[src/rtl/spi_pkg.sv]
// Shared definitions for the parametrised SPI master.
// Holds the controller state encoding and the {CPOL,CPHA} mode constants.
package spi_pkg;

    typedef enum logic [1:0] {
        StIdle,
        StLead,
        StXfer,
        StTrail
    } spi_state_e;

    // mode = {CPOL, CPHA}
    localparam logic [1:0] Mode0 = 2'b00;
    localparam logic [1:0] Mode1 = 2'b01;
    localparam logic [1:0] Mode2 = 2'b10;
    localparam logic [1:0] Mode3 = 2'b11;

endpackage

[src/rtl/spi_master_param_clk_gen.sv]
// SCLK generator for spi_master_param.
// Ports:
//   clk, n_rst       system clock, asynchronous active-low reset
//   en               divider runs while high (any non-idle state)
//   xfer             sclk toggles on each half-period tick while high
//   cpol             level sclk is loaded with when not transferring
//   clk_div          latched divider; half-period H = clk_div + 1 cycles
//   tick             half-period elapsed (this cycle is the last of H)
//   lead_edge        tick that moves sclk away from cpol
//   trail_edge       tick that returns sclk to cpol
//   sclk             registered SPI clock
module spi_clk_gen #(
    parameter int unsigned DIV_W = 8
) (
    input  logic             clk,
    input  logic             n_rst,
    input  logic             en,
    input  logic             xfer,
    input  logic             cpol,
    input  logic [DIV_W-1:0] clk_div,
    output logic             tick,
    output logic             lead_edge,
    output logic             trail_edge,
    output logic             sclk
);

    logic [DIV_W-1:0] div_cnt;

    // Counter restarts on the tick, so it never has to exceed clk_div.
    assign tick       = en && (div_cnt == clk_div);
    assign lead_edge  = tick && xfer && (sclk == cpol);
    assign trail_edge = tick && xfer && (sclk != cpol);

    always_ff @(posedge clk or negedge n_rst) begin
        if (!n_rst) begin
            div_cnt <= '0;
            sclk    <= 1'b0;
        end else begin
            if (!en || tick) begin
                div_cnt <= '0;
            end else begin
                div_cnt <= div_cnt + 1'b1;
            end
            if (xfer) begin
                if (tick) begin
                    sclk <= ~sclk;
                end
            end else begin
                sclk <= cpol;
            end
        end
    end

endmodule

[src/rtl/spi_master_param.sv]
// Parametrised full-duplex SPI master with start/busy/done handshake.
// Ports:
//   clk, n_rst   system clock, asynchronous active-low reset
//   start        transaction request, honoured only when idle
//   mode         {CPOL,CPHA}, latched at accept
//   clk_div      sclk half-period minus one, latched at accept
//   tx_data      word to transmit, latched at accept
//   rx_data      last received word, updated together with done
//   busy         high from accept until done
//   done         one-cycle completion pulse
//   sclk, cs_n   SPI clock and active-low chip select
//   mosi, miso   serial data out / in (miso sampled in the sclk domain)
module spi_master_param
    import spi_pkg::*;
#(
    parameter int unsigned DATA_W    = 8,
    parameter int unsigned DIV_W     = 8,
    parameter int unsigned LSB_FIRST = 0
) (
    input  logic              clk,
    input  logic              n_rst,
    input  logic              start,
    input  logic [1:0]        mode,
    input  logic [DIV_W-1:0]  clk_div,
    input  logic [DATA_W-1:0] tx_data,
    output logic [DATA_W-1:0] rx_data,
    output logic              busy,
    output logic              done,
    output logic              sclk,
    output logic              cs_n,
    output logic              mosi,
    input  logic              miso
);

    localparam int unsigned       EDGE_W    = $clog2(2 * DATA_W + 1);
    localparam logic [EDGE_W-1:0] LAST_EDGE = EDGE_W'(2 * DATA_W - 1);

    spi_state_e        state;
    logic [1:0]        mode_l;
    logic [DIV_W-1:0]  div_l;
    logic [DATA_W-1:0] tx_sr;
    logic [DATA_W-1:0] rx_sr;
    logic [EDGE_W-1:0] edge_cnt;

    logic              tick;
    logic              lead_edge;
    logic              trail_edge;
    logic              gen_en;
    logic              gen_xfer;
    logic              cpol;
    logic              sample;
    logic              shift;
    logic              last_edge;
    logic              tx_first;
    logic              tx_rot_first;
    logic [DATA_W-1:0] tx_rot;
    logic [DATA_W-1:0] rx_shifted;

    always_comb begin
        gen_en    = (state != StIdle);
        gen_xfer  = (state == StXfer);
        // Idle sclk follows the live mode so the level is right before select.
        cpol      = (state == StIdle) ? mode[1] : mode_l[1];
        // edge_cnt holds the number of edges already issued; the current tick
        // is edge edge_cnt+1.
        sample    = mode_l[0] ? trail_edge : lead_edge;
        shift     = mode_l[0] ? (lead_edge && (edge_cnt != '0))
                              : (trail_edge && (edge_cnt != LAST_EDGE));
        last_edge = gen_xfer && tick && (edge_cnt == LAST_EDGE);
        if (LSB_FIRST != 0) begin
            tx_first     = tx_data[0];
            tx_rot       = {tx_sr[0], tx_sr[DATA_W-1:1]};
            tx_rot_first = tx_rot[0];
            rx_shifted   = {miso, rx_sr[DATA_W-1:1]};
        end else begin
            tx_first     = tx_data[DATA_W-1];
            tx_rot       = {tx_sr[DATA_W-2:0], tx_sr[DATA_W-1]};
            tx_rot_first = tx_rot[DATA_W-1];
            rx_shifted   = {rx_sr[DATA_W-2:0], miso};
        end
    end

    spi_clk_gen #(
        .DIV_W(DIV_W)
    ) u_clk_gen (
        .clk       (clk),
        .n_rst     (n_rst),
        .en        (gen_en),
        .xfer      (gen_xfer),
        .cpol      (cpol),
        .clk_div   (div_l),
        .tick      (tick),
        .lead_edge (lead_edge),
        .trail_edge(trail_edge),
        .sclk      (sclk)
    );

    always_ff @(posedge clk or negedge n_rst) begin
        if (!n_rst) begin
            state    <= StIdle;
            mode_l   <= '0;
            div_l    <= '0;
            tx_sr    <= '0;
            rx_sr    <= '0;
            edge_cnt <= '0;
            rx_data  <= '0;
            busy     <= 1'b0;
            done     <= 1'b0;
            cs_n     <= 1'b1;
            mosi     <= 1'b0;
        end else begin
            done <= 1'b0;
            case (state)
                StIdle: begin
                    if (start) begin
                        mode_l   <= mode;
                        div_l    <= clk_div;
                        tx_sr    <= tx_data;
                        mosi     <= tx_first;
                        edge_cnt <= '0;
                        cs_n     <= 1'b0;
                        busy     <= 1'b1;
                        state    <= StLead;
                    end
                end
                StLead: begin
                    if (tick) begin
                        state <= StXfer;
                    end
                end
                StXfer: begin
                    if (tick) begin
                        edge_cnt <= edge_cnt + 1'b1;
                    end
                    if (sample) begin
                        rx_sr <= rx_shifted;
                    end
                    if (shift) begin
                        tx_sr <= tx_rot;
                        mosi  <= tx_rot_first;
                    end
                    if (last_edge) begin
                        state <= StTrail;
                    end
                end
                StTrail: begin
                    if (tick) begin
                        cs_n    <= 1'b1;
                        busy    <= 1'b0;
                        done    <= 1'b1;
                        rx_data <= rx_sr;
                        mosi    <= 1'b0;
                        state   <= StIdle;
                    end
                end
                default: state <= StIdle;
            endcase
        end
    end

endmodule
[config.mk]
export PLATFORM = asap7
export DESIGN_NAME = spi_master_param
export DESIGN_NICKNAME = d
export VERILOG_FILES = /design/src/rtl/spi_pkg.sv /design/src/rtl/spi_master_param_clk_gen.sv /design/src/rtl/spi_master_param.sv
export SDC_FILE = /design/constraint.sdc
export NUM_CORES = 1
export LEC_CHECK = 0
export BUFFER_PORTS_ARGS = -buffer_cell BUFx2_ASAP7_75t_R
export CAP_MARGIN = 10
export CORE_MARGIN = 1.5
export CORE_UTILIZATION = 64
export CORNER = TC
export DETAILED_ROUTE_END_ITERATION = 8
export GPL_ROUTABILITY_DRIVEN = 0
export HOLD_SLACK_MARGIN = 10.0
export PLACE_DENSITY_LB_ADDON = 0.25
export SLEW_MARGIN = 5
export SYNTH_ARGS = -nofsm -noshare
export SYNTH_HDL_FRONTEND = slang
export SYNTH_HIERARCHICAL = 1
export SYNTH_MINIMUM_KEEP_SIZE = 0
export SYNTH_SLANG_ARGS = --single-unit
export TNS_END_PERCENT = 20
[constraint.sdc]
# times in ps, capacitances in fF
create_clock -name clk -period 780 [get_ports clk]
set_clock_uncertainty 15 [all_clocks]
set_input_delay 156 -clock clk [delete_from_list [all_inputs] [get_ports clk]]
set_output_delay 156 -clock clk [all_outputs]
set_load 1 [all_outputs]
==> flow_summary.json <==
{
  "outcome": "finished, final reports clean",
  "path_delay_family": "simple AND/OR/NAND/NOR gates",
  "wl_m4_um": 71,
  "finalPower_uw": 315.6,
  "synth.top_cell.area_share": 0.4743,
  "path_class": "reg2reg",
  "worst_pin_slew_ps": 237.0,
  "nNetsFinal": 384,
  "maxSlewHeadroom": 0.2594,
  "cp_cell_sequence": "AND2x2 > INVx1 > AND5x1 > AND2x4 > AND3x1 > NAND2x1 > AO32x1 > AO21x1 > AOI21x1",
  "m2_usage": 0.1544,
  "max_freq_ghz": 2.144,
  "cellPowerDensity_mw_per_mm2": 6472,
  "slowest_stage": "DFFASRHQNx1",
  "dieArea_um2": 125.7,
  "hp-class": "reg2reg",
  "grt_overflow": 0,
  "peakVddDrop_uv": 1546,
  "grt_util_m4": 0.02054,
  "clkLatencyLatePin_ps": 60,
  "end_kind": "flip-flop",
  "synth.avg_cell_area_um2": 0.1536,
  "clk_pin_slew_worst_paths_ps": 49,
  "die_h_um": 11.21,
  "ant_nets": 0,
  "fin_tns_setup_ps": 0,
  "hpwl_um": 519.3,
  "yosys-top-cells-area": "DFFASRHQNx1, AO21x1, NAND2x1, AOI21x1, XOR2x2",
  "grt_use_total": 0.06981,
  "critical_path.max_fanout": 15,
  "async_flop_share": 1.000,
  "p_leak_nw": 32.33,
  "hold_ws_ps": 42.97,
  "route.detailed.drc": 0,
  "hold_viol": 0,
  "syn_area_um2": 43.16,
  "slew_violations": 0,
  "via_per_inst": 6.582,
  "cts_buffers": 5,
  "fin_crit_sh": 0.5979,
  "ys_types": 36,
  "critPathLaunchType": "flip-flop",
  "core_um2": 63.85,
  "ctsHoldBuffers": 0,
  "portBuffers": 34,
  "grt_pass1_vias": 2566,
  "wl_m2_um": 243,
  "r2r_cells": 9,
  "synth_area_leader_cell": "DFFASRHQNx1",
  "cp.required_ps": 804,
  "boundaryPins": 35,
  "totalWireLength_um": 689,
  "crit_cells": 9,
  "wl_per_cell_um": 1.637,
  "cts_root_buffer": "BUFx2",
  "cts_resized": 0,
  "ys_seq_area_frac": 0.4743,
  "rows": 29,
  "rsz0062_at_grt": "false",
  "cts_setup_buffers": 0,
  "die_x_um": 11.21,
  "clock_sinks": 54,
  "most-common-layout-cells": "DFFASRHQNx1, TIEHIx1, BUFx2",
  "gr-usage-m3": 0.1447,
  "grt_busiest_layer": "M2",
  "layout-drive-gt1-share": 0.2727,
  "hold_depth": 1,
  "synth-main-ff-cell": "DFFASRHQNx1",
  "period_needed_ps": 466.4,
  "grt_max_degree": 55,
  "synthCells": 281,
  "max_stage_delay_ps": 112,
  "synth_seq_cells": 54,
  "grt_pass1_wl_um": 1161,
  "wl_m3_um": 350,
  "syn2layout_area_growth_pct": 12.97,
  "initial_core_util": 0.6760,
  "dr.pass1.iters": 3,
  "maxCapViolCount": 0,
  "crit_buf_inv": 1,
  "vias": 2771,
  "clock_path_buffers": 2,
  "antenna_cells": 0,
  "yosys_warnings": 33,
  "finalSetupViolCount": 0,
  "cts_tree": "done",
  "crit_arrival_ps": 491,
  "dr.first_iter.drc_count": 83,
  "cts_max_level": 2
}
## power by group
part / switching (mW) / internal, mW
Combinational: 0.0680 / 0.0761
Clock: 0.0260 / 0.00906
Sequential: 0.0257 / 0.111
## cell usage after synthesis (all sizes together) (3+ instances only)
library cell / number
AND2: 21
AND3: 17
AO21: 27
AOI21: 17
AOI221: 6
BUF: 12
DFFASRHQN: 54
INV: 35
NAND2: 25
NOR2: 5
OA21: 12
OAI21: 3
OR2: 3
OR3: 8
OR5: 5
XNOR2: 7
XOR2: 11
## registers in the layout, indices dropped and copies added (netlist names)
signal,cells
mode_l,2
cs_n,1
u_clk_gen/sclk,1
state,2
tx_sr,8
done,1
div_l,8
rx_data,8
u_clk_gen/div_cnt,8
mosi,1
rx_sr,8
edge_cnt,5
busy,1
## path summary, 6_finish.rpt
| check | slack [ps] | endpoint | start |
|---|---|---|---|
| hold reg to reg | 43 | tx_sr[6] | tx_sr[6] |
| max in group asynchronous | 535 | cs_n | n_rst |
| hold / removal | 43 | tx_sr[6] | tx_sr[6] |
| min in group asynchronous | 118 | div_l[0] | n_rst |
| setup / recovery | 314 | tx_sr[5] | state[0] |
| setup reg to reg | 314 | tx_sr[5] | state[0] |
## area by class of cell
type / count / area [µm²]
clock buffers: 6 / 0.4374
repair buffers: 34 / 2.479
multi-input cells: 178 / 19.57
clock inverters: 2 / 0.1604
flip-flops and latches: 54 / 20.47
fillers: 323 / 15.09
tie cells: 54 / 2.362
inverters: 35 / 1.589
well taps: 58 / 1.691
## kinds of logic after synthesis
group / after synthesis / share of synthesized area
DFF: 54 / 0.4743
buffers and inverters: 47 / 0.07027
other: 2 / 0.002027
AOI/OAI and AO/OA: 72 / 0.1929
xor gates and xnor gates: 18 / 0.06757
and+or+nand+nor: 88 / 0.1929
## worst reg2reg max path, stage by stage, from the launching register on
cell and delay [ps]:
DFFASRHQNx1 112, AND2x2 47, INVx1 17, AND5x1 43
AND2x4 25, AND3x1 30, NAND2x1 11, AO32x1 62
AO21x1 64, AOI21x1 21
## stage by stage
step | instances | utilization | area (µm²) | setup slack [ps]
6_report | 421 | 0.7636 | 48.76 | 313.6
5_1_grt | 421 | 0.7636 | 48.76 | 300.9
4_1_cts | 421 | 0.7636 | 48.76 | 314.5
3_5_place_dp | 413 | 0.7543 | 48.16 | 317.4
3_3_place_gp | 413 | 0.7543 | 48.16 | 321.7
2_1_floorplan | 333 | - | 45.43 | 365.0
## per-layer routing
metal  part of all wire  up-vias
M7                    0        -
M6                    0        0
M5                0.035        0
M4                 0.10       24
M3                 0.51      177
M2                 0.35     1531
M1                    -     1039
Note: power is estimated with default switching activity, not from simulation.
